`src/rtl/set_job_scheduler_if.sv`:
```
// Requester + engine handshake bundle for set_job_scheduler.
// slave = scheduler side, master = requesters/engine side.
interface set_job_scheduler_if;
  logic [1:0] req_vld;
  logic [7:0] req0_central;
  logic [3:0] req0_radius;
  logic [7:0] req1_central;
  logic [3:0] req1_radius;
  logic [1:0] req_ack;
  logic       set_en;
  logic [7:0] set_central;
  logic [3:0] set_radius;
  logic       set_busy;
  logic       set_valid;
  logic [7:0] set_candidate;
  logic       res_valid;
  logic       res_id;
  logic [7:0] res_candidate;
  logic       sched_busy;
  logic       timeout_err;

  modport slave (
    input  req_vld, req0_central, req0_radius, req1_central, req1_radius,
           set_busy, set_valid, set_candidate,
    output req_ack, set_en, set_central, set_radius,
           res_valid, res_id, res_candidate, sched_busy, timeout_err
  );

  modport master (
    output req_vld, req0_central, req0_radius, req1_central, req1_radius,
           set_busy, set_valid, set_candidate,
    input  req_ack, set_en, set_central, set_radius,
           res_valid, res_id, res_candidate, sched_busy, timeout_err
  );
endinterface

```
`src/rtl/set_job_scheduler.sv`:
```
// Round-robin sharing of one SET candidate-counting engine between two requesters.
// Optional SET_SCHED_TIMEOUT_EN: WAIT budget of TIMEOUT_CYC cycles, expiry returns 8'hFF with timeout_err.
module set_job_scheduler #(
  parameter int unsigned TIMEOUT_CYC = 255
) (
  input logic                clk,
  input logic                rst,
  set_job_scheduler_if.slave sif
);
  typedef enum logic [1:0] {IDLE, ISSUE, WAIT, DONE} state_t;
  typedef struct packed {
    logic [7:0] central;
    logic [3:0] radius;
  } job_t;

  state_t     state;
  logic       rr_ptr;
  logic       id;
  logic       gnt;
  logic       to_hit;
  job_t [1:0] jobs;

  always_comb begin
    jobs[0] = job_t'{central: sif.req0_central, radius: sif.req0_radius};
    jobs[1] = job_t'{central: sif.req1_central, radius: sif.req1_radius};
    // rr_ptr only decides when both requesters contend
    gnt = (sif.req_vld == 2'b11) ? rr_ptr : sif.req_vld[1];
  end

`ifdef SET_SCHED_TIMEOUT_EN
  localparam logic [7:0] TO_LAST = 8'(TIMEOUT_CYC - 1);
  logic [7:0] wait_cnt;

  always_ff @(posedge clk or posedge rst) begin
    if (rst)                                  wait_cnt <= '0;
    else if (state == ISSUE)                  wait_cnt <= '0;
    else if (state == WAIT && !sif.set_valid) wait_cnt <= wait_cnt + 8'd1;
  end

  assign to_hit = (wait_cnt == TO_LAST);
`else
  logic [7:0] unused_cfg;
  assign unused_cfg = 8'(TIMEOUT_CYC);
  assign to_hit     = 1'b0;
`endif

  always_ff @(posedge clk or posedge rst) begin
    if (rst) begin
      state             <= IDLE;
      rr_ptr            <= 1'b0;
      id                <= 1'b0;
      sif.req_ack       <= '0;
      sif.set_en        <= 1'b0;
      sif.set_central   <= '0;
      sif.set_radius    <= '0;
      sif.res_valid     <= 1'b0;
      sif.res_id        <= 1'b0;
      sif.res_candidate <= '0;
      sif.sched_busy    <= 1'b0;
      sif.timeout_err   <= 1'b0;
    end else begin
      sif.req_ack     <= '0;
      sif.set_en      <= 1'b0;
      sif.res_valid   <= 1'b0;
      sif.timeout_err <= 1'b0;
      unique case (state)
        IDLE: if (|sif.req_vld && !sif.set_busy) begin
          id              <= gnt;
          sif.set_central <= jobs[gnt].central;
          sif.set_radius  <= jobs[gnt].radius;
          sif.req_ack     <= gnt ? 2'b10 : 2'b01;
          sif.set_en      <= 1'b1;
          sif.sched_busy  <= 1'b1;
          state           <= ISSUE;
        end
        ISSUE: begin
          rr_ptr <= ~id;
          state  <= WAIT;
        end
        // a real result on the last budget cycle takes priority over the timeout
        WAIT: if (sif.set_valid || to_hit) begin
          sif.res_valid     <= 1'b1;
          sif.res_id        <= id;
          sif.res_candidate <= sif.set_valid ? sif.set_candidate : 8'hFF;
          sif.timeout_err   <= !sif.set_valid;
          state             <= DONE;
        end
        DONE: begin
          sif.sched_busy <= 1'b0;
          state          <= IDLE;
        end
        default: state <= IDLE;
      endcase
    end
  end
endmodule

```
`src/flat_wrapper.sv`:
```
// flat-port wrapper written by rule: the top's interface ports become plain ports
module set_job_scheduler_flat 
#(
  parameter int unsigned TIMEOUT_CYC = 255
)
  (clk, rst, sif_req_vld, sif_req0_central, sif_req0_radius, sif_req1_central, sif_req1_radius, sif_set_busy, sif_set_valid, sif_set_candidate, sif_req_ack, sif_set_en, sif_set_central, sif_set_radius, sif_res_valid, sif_res_id, sif_res_candidate, sif_sched_busy, sif_timeout_err);
  set_job_scheduler_if sif_i ();
  input logic clk;
  input logic rst;
  input wire logic [$bits(sif_i.req_vld)-1:0] sif_req_vld;
  input wire logic [$bits(sif_i.req0_central)-1:0] sif_req0_central;
  input wire logic [$bits(sif_i.req0_radius)-1:0] sif_req0_radius;
  input wire logic [$bits(sif_i.req1_central)-1:0] sif_req1_central;
  input wire logic [$bits(sif_i.req1_radius)-1:0] sif_req1_radius;
  input wire logic [$bits(sif_i.set_busy)-1:0] sif_set_busy;
  input wire logic [$bits(sif_i.set_valid)-1:0] sif_set_valid;
  input wire logic [$bits(sif_i.set_candidate)-1:0] sif_set_candidate;
  output wire logic [$bits(sif_i.req_ack)-1:0] sif_req_ack;
  output wire logic [$bits(sif_i.set_en)-1:0] sif_set_en;
  output wire logic [$bits(sif_i.set_central)-1:0] sif_set_central;
  output wire logic [$bits(sif_i.set_radius)-1:0] sif_set_radius;
  output wire logic [$bits(sif_i.res_valid)-1:0] sif_res_valid;
  output wire logic [$bits(sif_i.res_id)-1:0] sif_res_id;
  output wire logic [$bits(sif_i.res_candidate)-1:0] sif_res_candidate;
  output wire logic [$bits(sif_i.sched_busy)-1:0] sif_sched_busy;
  output wire logic [$bits(sif_i.timeout_err)-1:0] sif_timeout_err;
  assign sif_i.req_vld = sif_req_vld;
  assign sif_i.req0_central = sif_req0_central;
  assign sif_i.req0_radius = sif_req0_radius;
  assign sif_i.req1_central = sif_req1_central;
  assign sif_i.req1_radius = sif_req1_radius;
  assign sif_i.set_busy = sif_set_busy;
  assign sif_i.set_valid = sif_set_valid;
  assign sif_i.set_candidate = sif_set_candidate;
  assign sif_req_ack = sif_i.req_ack;
  assign sif_set_en = sif_i.set_en;
  assign sif_set_central = sif_i.set_central;
  assign sif_set_radius = sif_i.set_radius;
  assign sif_res_valid = sif_i.res_valid;
  assign sif_res_id = sif_i.res_id;
  assign sif_res_candidate = sif_i.res_candidate;
  assign sif_sched_busy = sif_i.sched_busy;
  assign sif_timeout_err = sif_i.timeout_err;
  set_job_scheduler #(.TIMEOUT_CYC(TIMEOUT_CYC)) u_core (.clk(clk), .rst(rst), .sif(sif_i));
endmodule
```
`config.mk`:
```
export PLATFORM = ihp-sg13g2
export DESIGN_NAME = set_job_scheduler_flat
export DESIGN_NICKNAME = d
export VERILOG_FILES = /design/src/rtl/set_job_scheduler_if.sv /design/src/rtl/set_job_scheduler.sv /design/src/flat_wrapper.sv
export SDC_FILE = /design/constraint.sdc
export NUM_CORES = 1
export LEC_CHECK = 0
export ABC_AREA = 1
export BUFFER_PORTS_ARGS = -buffer_cell sg13g2_buf_4
export CORE_ASPECT_RATIO = 0.75
export CORE_MARGIN = 24
export CORE_UTILIZATION = 44
export DETAILED_ROUTE_END_ITERATION = 10
export GPL_ROUTABILITY_DRIVEN = 0
export HOLD_SLACK_MARGIN = 0.1
export PLACE_DENSITY = 0.82
export SKIP_CTS_REPAIR_TIMING = 1
export SYNTH_ARGS = -nofsm -noshare
export SYNTH_HDL_FRONTEND = slang
export SYNTH_SLANG_ARGS = --single-unit
```
`constraint.sdc`:
```
create_clock -name clk -period 0.8 [get_ports clk]
set_input_delay 0.08 -clock clk [delete_from_list [all_inputs] [get_ports clk]]
set_output_delay 0.08 -clock clk [all_outputs]
set_load 0.05 [all_outputs]
```
==> Word-level counts from Yosys, hierarchy flattened <==
Index checks and enable logic that the tools add are counted.
{ "totals": {"rom_bits": 0, "register_bits": 31, "wordCells": 47, "memories": 0, "out_inout_bits": 27, "in_bits": 38, "latch_bits": 0, "ramBits": 0} }
{ "classes": {"addsub": 0, "n_mul": 0, "mux": 17, "shifts": 0, "magnitude_cmp": 1, "n_eq_ne": 6, "div": 0, "n_reduce_logical": 10, "bitwise": 1} }
{ "ops": {"columns": ["cell", "count"], "rows": [
  ["12-bit 2-to-1 mux", 2],
  ["2-bit 2-to-1 mux", 5],
  ["1-bit 2-to-1 mux", 8],
  ["2-bit case mux with 4 select lines", 1],
  ["2-bit AND reduction", 4],
  ["2-bit == test (second input constant)", 3],
  ["2-bit by 1-bit == test with 1-bit output (second input constant)", 1],
  ["1-bit zero test", 2],
  ["2-bit zero test", 1],
  ["1-bit by 2-bit less-than comparator with 1-bit output (second input constant)", 1],
  ["2-bit by 1-bit != test with 1-bit output (second input constant)", 1],
  ["2-bit != test (second input constant)", 1],
  ["1-bit case mux with 2 select lines", 1],
  ["2-bit nonzero test", 1],
  ["2-bit OR reduction", 1],
  ["1-bit logical AND", 1],
  ["1-bit NOT", 1]
]} }

==> Longest topological paths before layout <==
Gate-level depths: netlist of run 1.
{ "depth": {"ltp_word": 5, "mapped_depth": 8, "mapped_depth_nobuf": 7} }

==> Worst setup path before layout of run 1 <==
Ideal clock, no wire load.
{ "synth_timing": {"kind": "reg-to-reg", "start": "register u_core.state[0]", "end": "register u_core.sif.set_central[0] (netlist name)", "arrival_ps": 741, "path_stages_with_launch": 8, "required_ps": 682, "n_path_buf": 1, "slack_ps": -59, "path_cell_list": "dfrbpq_1 -> nor2_2 -> inv_2 -> nor3_2 -> inv_4 -> buf_8 -> nand2_2 -> nand2_2"} }
{ "synth_between": {"elab_chain_cells": 2} }
{ "synth_lines": {"columns": ["element", "line_no", "source"], "rows": [
  ["start, declared", "set_job_scheduler.sv:16", "state_t state;"],
  ["start signal, assigned", "set_job_scheduler.sv:49", "state <= IDLE;"],
  ["start signal, assigned", "set_job_scheduler.sv:74", "state <= ISSUE;"],
  ["start signal, assigned", "set_job_scheduler.sv:78", "state <= WAIT;"],
  ["2-bit zero test", "set_job_scheduler.sv:66", "unique case (state)"],
  ["2-bit AND reduction (no line)", null, null]
]} }
Every way passes these cells.
A chain may end at the register's enable or synchronous reset.

==> Worst setup path after layout of run 1 <==
{ "layout_timing": {"start": "register u_core.state[1]", "end": "register u_core.sif.set_central[6] (netlist name)"} }
{ "layout_between": {"elab_chain_cells": 2} }
{ "layout_lines": {"columns": ["element", "line_no"], "rows": [
  ["2-bit zero test", "set_job_scheduler.sv:66"],
  ["2-bit AND reduction (no line)", null]
]} }
Every way passes these cells.

==> results by group, run 1 <==
Run status
  • Status: finished with violations
  • Failing checks: setup timing

Routing
  • Metal2 WL: 3980 microns
  • Vias: ~1.3k
  • Wire per inst: between 20 and 30 microns
  • Drt drc: 0
  • 1st-pass router iterations: 4
  • Final WL: between 7000 and 8000 microns
  • Metal4 Routed Length: around 210 microns
  • Antenna viol nets, final: 0
  • Initial drt markers: 90
  • Drt via density: between 5 and 6
  • Metal3 wire length: 3030 microns

Cells and area
  • Antenna diodes: 0
  • Fill count: between 150 and 200
  • Area of the multi-input gates: about 970 sq um
  • Final Net Count: 286
  • Reg area: around 1500 sq um
  • P&R area growth vs syn: 63.4%
  • Share of cells above drive strength 1: 0.478
  • Final instance area: a little over 4000 sq um
  • Final cell count without fillers: roughly 250
  • Post-layout util: 0.781

Yosys
  • Cell Area, Synth: approximately 2500 sq um
  • Yosys reg bits: 30
  • Synth Instances: approximately 140
  • Syn nets: 181
  • Netlist cell types: 18
  • Mean post-synth cell area: 17.6 sq um
  • Seq/Total Area, Yosys: 0.582
  • Synth Warn #: 1

GRT
  • Initial antenna violation count: 0
  • Largest net degree at the start of global routing: 9
  • Global-route wire length before repair: roughly 9600 microns
  • Gr usage total: 0.0588
  • Vias in the first global route: about 1.4k
  • GRT overflow: 0

Timing
  • Final setup violation count: 26
  • Final Max Tran Viols: 0
  • Worst clock skew: a little over 0.006 ns
  • Fin crit share: 1.09
  • RSZ-0062 raised after global routing: yes
  • Max-fanout violation count: 0
  • Fmax: between 1000 and 1500 MHz
  • Worst slew pin tran: roughly 0.24 ns
  • Slew HR: 0.906
  • Setup ws final: -0.0747 ns
  • Fin Setup TNS: -1.07 ns
  • Hold violation total from the final report: 0
  • Tmin final: between 0.8 and 0.9 ns

Min path
  • Hold path startpoint: sif_req0_central[7]
  • Hold Path Stages: 5
  • Worst hold-check path type: in -> reg
  • WHS Endpoint: u_core.sif.set_central[7]$_DFFE_PP0P_

Worst setup path
  • Startpoint Class: register
  • WS Path Type: reg -> reg
  • Critical-path top delay cell: dfrbpq_2
  • Crit path top cell by count: buf_8
  • Arrival @ worst endpoint: ~0.97 ns
  • Buffers and inverters on the worst path: 4
  • Crit path max fanout: 6
  • WP data required: 0.90 ns
  • Reg-to-reg slack, setup: -0.07 ns
  • Slowest Stage Delay on Critical Path: between 0.15 and 0.2 ns
  • CP cell instances: nor2_2, inv_2, nor3_2, buf_8, inv_8, buf_8, nand2_2, nand2_1
  • Worst Reg-to-Reg Cells: 8
  • Top delay family on crit path: simple AND/OR/NAND/NOR gates
  • Worst Setup End Kind: register
  • R2r endpoint: u_core.sif.set_central[6]$_DFFE_PP0P_
  • RR Startpoint: u_core.state[1]$_DFFE_PP0P_

Floorplanning
  • Die Height: around 110 microns
  • Die Width: approximately 140 microns
  • Initial Util: 0.478
  • Well tap count: 0
  • # IOs: between 60 and 70
  • Core Rows: 16
  • Placeable core area: about 5300 sq um
  • Die ar.: between 15,000 and 20,000 sq um

Power and ir drop
  • Net Sw Power: about 2300 uW
  • Seq pwr share: 0.452
  • Max IR drop VDD: ~17 mV
  • Pint: between 4000 and 5000 uW
  • Clk network pwr share: 0.124
  • Sw frac: 0.331
  • Power per cell area: around 1700 nW/um^2
  • Pleak: about 0.12 uW
  • Gate power share: 0.424

Clocking
  • CTS sink cnt: 30
  • CTS tree: done
  • Clock Tree Buf Depth: 2
  • H-tree depth: 3
  • Worst-skew pair later-pin latency: about 0.22 ns
  • CTS clk-pin slew, worst paths: around 0.040 ns
  • Clk root buf: buf_4
  • CTS Buf Count: 9

Placement
  • Placed Instance Area: 3630 sq um
  • DPL Wire Length: 5250 microns
  • PortBufs: 63
  • Pre-CTS setup slack: -0.0487 ns
  • Dpl cells: around 220

Run
  • Number of max-cap violations: 0
[Yosys cell counts]
library cell / number / area share
o21ai_1: 1 / 0.0036
inv_2: 1 / 0.0029
dfrbpq_1: 30 / 0.58
buf_2: 2 / 0.0072
nand3_1: 12 / 0.043
nor2b_1: 2 / 0.0072
nand2_1: 51 / 0.15
nor2_1: 5 / 0.014
a21o_1: 1 / 0.0050
nand2_2: 16 / 0.069
nor3_2: 1 / 0.0065
nor2_2: 1 / 0.0043
mux2_1: 9 / 0.065
buf_1: 3 / 0.0086
tielo: 1 / 0.0029
buf_8: 2 / 0.019
inv_1: 4 / 0.0086
inv_4: 1 / 0.0043
[worst max-delay path by stage]
| stage | from | endpoint | slack (ns) | cells after the start |
|---|---|---|---|---|
| 5_1_grt | u_core.state[1]$_DFFE_PP0P_ | u_core.sif.set_central[6]$_DFFE_PP0P_ | -0.13 | 7 |
| 4_1_cts | u_core.state[1]$_DFFE_PP0P_ | u_core.sif.set_central[6]$_DFFE_PP0P_ | -0.06 | 8 |
| 3_5_place_dp | u_core.state[1]$_DFFE_PP0P_ | u_core.sif.set_central[6]$_DFFE_PP0P_ | -0.05 | 8 |
| 3_3_place_gp | u_core.state[1]$_DFFE_PP0P_ | u_core.sif.set_central[1]$_DFFE_PP0P_ | 0.003 | 8 |
| 2_1_floorplan | u_core.state[0]$_DFFE_PP0P_ | u_core.sif.set_central[0]$_DFFE_PP0P_ | -0.06 | 7 |
| 6_report | u_core.state[1]$_DFFE_PP0P_ | u_core.sif.set_central[6]$_DFFE_PP0P_ | -0.07 | 8 |
[power groups by stage]
stage | sequential (uW) | clock, uW | combinational [uW]
after floorplan | 4040 | 0 | 779
after global placement | 3180 | 0 | 2720
after detailed placement | 3210 | 0 | 2780
after CTS | 3190 | 887 | 2790
after global routing | 3250 | 973 | 3190
final | 3200 | 880 | 3010
[layout by cell type, fill, tap and decap left out, types with 2 or more instances in the layout]
master,n
buf_4,73
nand2_1,39
nand2_2,28
dfrbpq_1,28
buf_1,22
nand3_1,12
dlygate4sd3_1,10
mux2_1,9
buf_8,7
inv_1,4
nor2_1,3
nor2_2,3
inv_2,3
nor2b_1,2
buf_2,2
dfrbpq_2,2
[worst min-delay path: stages]
cell     delay, ns
buf_4         0.06
nand2_1       0.03
nand2_1       0.04
nand2_1       0.04
nand2_2       0.04
[routing by layer]
layer   up-vias  part of all wire  track usage
Metal5        -                 0            0
Metal4        0             0.029            0
Metal3       38              0.42       0.0964
Metal2      611              0.55        0.145
Metal1      694                 -            -
[cells by family after synthesis]
family / Yosys count / share of synthesized area
other: 1 / 0.00288
DFF: 30 / 0.582
muxes: 9 / 0.0647
buffers and inverters: 13 / 0.0503
and+or+nand+nor: 88 / 0.291
AOI/OAI and AO/OA: 2 / 0.00863
[per-stage QoR]
stage / power (uW) / hold slack [ns]
3_5_place_dp: 5980 / 0.278
5_1_grt: 7420 / 0.0979
4_1_cts: 6860 / 0.0478
3_3_place_gp: 5900 / 0.276
6_report: 7090 / 0.105
2_1_floorplan: 4820 / 0.211
[state kept, by name, indices dropped and copies added (netlist names)]
name                      flops
u_core.sif.res_id             1
u_core.state                  2
u_core.id                     1
u_core.sif.res_candidate      8
u_core.rr_ptr                 1
u_core.sif.req_ack            2
u_core.sif.res_valid          1
u_core.sif.set_central        8
u_core.sif.set_en             1
u_core.sif.sched_busy         1
u_core.sif.set_radius         4
[area by class of cell]
class                   count  area share
clock buffers              14      0.0405
flip-flops and latches     30       0.357
clock inverters             2     0.00264
repair buffers            101       0.350
multi-input cells          99       0.235
inverters                   6      0.0123
tie cells                   1     0.00176
Power figures use the tool's default switching activity.
==> run 2, diff against run 1 <==
--- a/config.mk
+++ b/config.mk
@@ -7,13 +7,16 @@
 export LEC_CHECK = 0
 export ABC_AREA = 1
 export BUFFER_PORTS_ARGS = -buffer_cell sg13g2_buf_4
+export CAP_MARGIN = 10
+export CELL_PAD_IN_SITES_DETAIL_PLACEMENT = 1
+export CELL_PAD_IN_SITES_GLOBAL_PLACEMENT = 2
 export CORE_ASPECT_RATIO = 0.75
 export CORE_MARGIN = 24
-export CORE_UTILIZATION = 44
+export CORE_UTILIZATION = 27
 export DETAILED_ROUTE_END_ITERATION = 10
 export GPL_ROUTABILITY_DRIVEN = 0
 export HOLD_SLACK_MARGIN = 0.1
-export PLACE_DENSITY = 0.82
+export PLACE_DENSITY = 0.8
 export SKIP_CTS_REPAIR_TIMING = 1
 export SYNTH_ARGS = -nofsm -noshare
 export SYNTH_HDL_FRONTEND = slang
==> results by group, run 2 (synthesized netlist as in run 1, its figures left out) <==
Timing
  • Fin Setup TNS: -0.335 ns (+0.739 ns)
  • Max-fanout violation count: 0 (unchanged)
  • Fin crit share: 1.05 (-0.0422)
  • Slew HR: 0.902 (-0.00402)
  • Final Max Tran Viols: 0 (unchanged)
  • RSZ-0062 raised after global routing: yes
  • Worst slew pin tran: 0.246 ns (+0.0101 ns)
  • Fin Hold WS: 0.0965 ns (-0.00850 ns)
  • Hold violation total from the final report: 0 (unchanged)
  • Setup ws final: -0.0410 ns (+0.0338 ns)
  • Worst clock skew: 0.00307 ns (-0.00304 ns)
  • Fmax: 1190 MHz (+4.0%)
  • Final setup violation count: 19 (-27%)
  • Tmin final: 0.841 ns (-0.0338 ns)

GRT
  • Largest net degree at the start of global routing: 9 (unchanged)
  • Vias in the first global route: 1,360 (-2.9%)
  • Gr usage total: 0.0445 (-0.0143)
  • GRT overflow: 0 (unchanged)
  • Global-route wire length before repair: 9940 microns (+3.7%)
  • Initial antenna violation count: 0 (unchanged)

Floorplanning
  • Die Height: 132 microns (+16%)
  • Die ar.: 21,000 sq um (+37%)
  • Core Rows: 21 (+5)
  • Die Width: 160 microns (+18%)
  • Well tap count: 0 (unchanged)
  • # IOs: 65 (unchanged)
  • Initial Util: 0.286 (-0.192)
  • Placeable core area: 8840 sq um (+67%)

Cells and area
  • Final Net Count: 291 (+1.7%)
  • Reg area: 1470 sq um (unchanged)
  • Fill count: 606 (+200%)
  • P&R area growth vs syn: 59.1%
  • Regs by FF count: u_core.sif.res_candidate: 8 flops, u_core.sif.set_central: 8 flops, u_core.sif.set_radius: 4 flops
  • Most common cell after layout, fill and taps aside: buf_4
  • Share of cells above drive strength 1: 0.458 (-0.0198)
  • Antenna diodes: 0 (unchanged)
  • Area of the multi-input gates: 945 sq um (-2.6%)
  • Most frequent cells in the layout: buf_4, nand2_1, dfrbpq_1, nand2_2, buf_1

Routing
  • Final WL: 7110 microns (-1.6%)
  • Metal2 WL: 3900 microns (-1.9%)
  • Antenna viol nets, final: 0 (unchanged)
  • Initial drt markers: 33 (-63%)
  • Drt via density: 5.09 (-4.2%)
  • Vias: 1,287 (-4.2%)
  • Drt drc: 0 (unchanged)
  • Metal3 wire length: 3190 microns (+5.3%)
  • 1st-pass router iterations: 4 (unchanged)
  • Metal4 Routed Length: 9 microns (-96%)
  • Wire per inst: 28.1 microns (-1.6%)

Power and ir drop
  • Pwr Total: 6820 uW (-3.8%)
  • Max IR drop VDD: 40.6 mV (+130%)
  • Power per cell area: 1700 nW/um^2 (-1.2%)
  • Pleak: 0.310 uW (+160%)

Worst setup path
  • Worst Reg-to-Reg Cells: 6 (-2)
  • WS Path Type: reg -> reg
  • Arrival @ worst endpoint: 0.95 ns (-0.02 ns)
  • Buffers and inverters on the worst path: 2 (-2)
  • Critical-path top delay cell: dfrbpq_2
  • Startpoint Class: register
  • Crit path max fanout: 7 (+1)
  • Critical Path Stages: 6 (-2)
  • Top delay family on crit path: simple AND/OR/NAND/NOR gates
  • Worst Setup End Kind: register
  • CP cell instances: nor2_2, inv_2, nor3_2, buf_2, nand2_1, nand2_2
  • WP data required: 0.91 ns (about the same)
  • Slowest Stage Delay on Critical Path: 0.19 ns (about the same)

Clocking
  • CTS sink cnt: 30 (unchanged)
  • H-tree depth: 3 (unchanged)
  • Worst-skew pair later-pin latency: 0.22 ns (about the same)
  • Clk root buf: buf_4
  • CTS Buf Count: 9 (unchanged)
  • CTS tree: done
  • CTS clk-pin slew, worst paths: 0.04 ns (about the same)
  • Clock Tree Buf Depth: 2 (unchanged)

Min path
  • Hold Path Stages: 5 (unchanged)
  • Worst hold-check path type: in -> reg

Placement
  • PortBufs: 63 (unchanged)
  • DPL Wire Length: 5540 microns (+5.5%)
  • Pre-CTS setup slack: -0.0634 ns (-0.0147 ns)

Run status
  • Failing checks: setup timing
  • Status: finished with violations

Run
  • Number of max-cap violations: 0 (unchanged)
==> run 2: final timing paths <==
| path | from | to | slack, ns |
|---|---|---|---|
| min in group asynchronous | rst | u_core.sif.set_central[1]$_DFFE_PP0P_ | 0.23 |
| worst min-delay path | sif_req0_central[6] | u_core.sif.set_central[6]$_DFFE_PP0P_ | 0.1 |
| worst max register to register | u_core.state[0]$_DFFE_PP0P_ | u_core.sif.set_central[2]$_DFFE_PP0P_ | -0.04 |
| max in group asynchronous | rst | u_core.sif.res_candidate[7]$_DFFE_PP0P_ | 0.31 |
| worst min register to register | u_core.sif.set_central[5]$_DFFE_PP0P_ | u_core.sif.set_central[5]$_DFFE_PP0P_ | 0.30 |
| worst max-delay path | u_core.state[0]$_DFFE_PP0P_ | u_core.sif.set_central[2]$_DFFE_PP0P_ | -0.04 |
==> run 2: per-stage QoR <==
stage,util,cell area [sq um],std cells
floorplan,-,2550,143
global placement,0.408,3610,226
detailed placement,0.408,3610,226
CTS,0.424,3750,237
global route,0.454,4020,253
finish,0.454,4020,253
==> run 2: layer usage <==
metal   global-route usage  up-vias  part of all wire
Metal1                   -      691                 -
Metal2               0.108      590              0.55
Metal3              0.0741        6              0.45
Metal4                   0        0            0.0013
Metal5                   0        -                 0
==> run 2: worst reg2reg max path, stage by stage (launching register included) <==
cell and delay, ns:
dfrbpq_2 0.19, nor2_2 0.07, inv_2 0.03, nor3_2 0.15, buf_2 0.16, nand2_1 0.09
nand2_2 0.03
==> run 2: report_power, final <==
| part | switching, uW | total (uW) | internal (uW) |
|---|---|---|---|
| sequential | 244 | 3180 | 2940 |
| clock | 371 | 789 | 418 |
| combinational | 1610 | 2850 | 1240 |
==> run 2: final cells by class <==
| cell class | count | area share |
|---|---|---|
| Multi-Input combinational cell | 99 | 0.235 |
| Timing Repair Buffer | 106 | 0.350 |
| Sequential cell | 30 | 0.367 |
| Clock buffer | 9 | 0.0325 |
| Inverter | 6 | 0.0108 |
| Tie cell | 1 | 0.00181 |
| Clock inverter | 2 | 0.00271 |
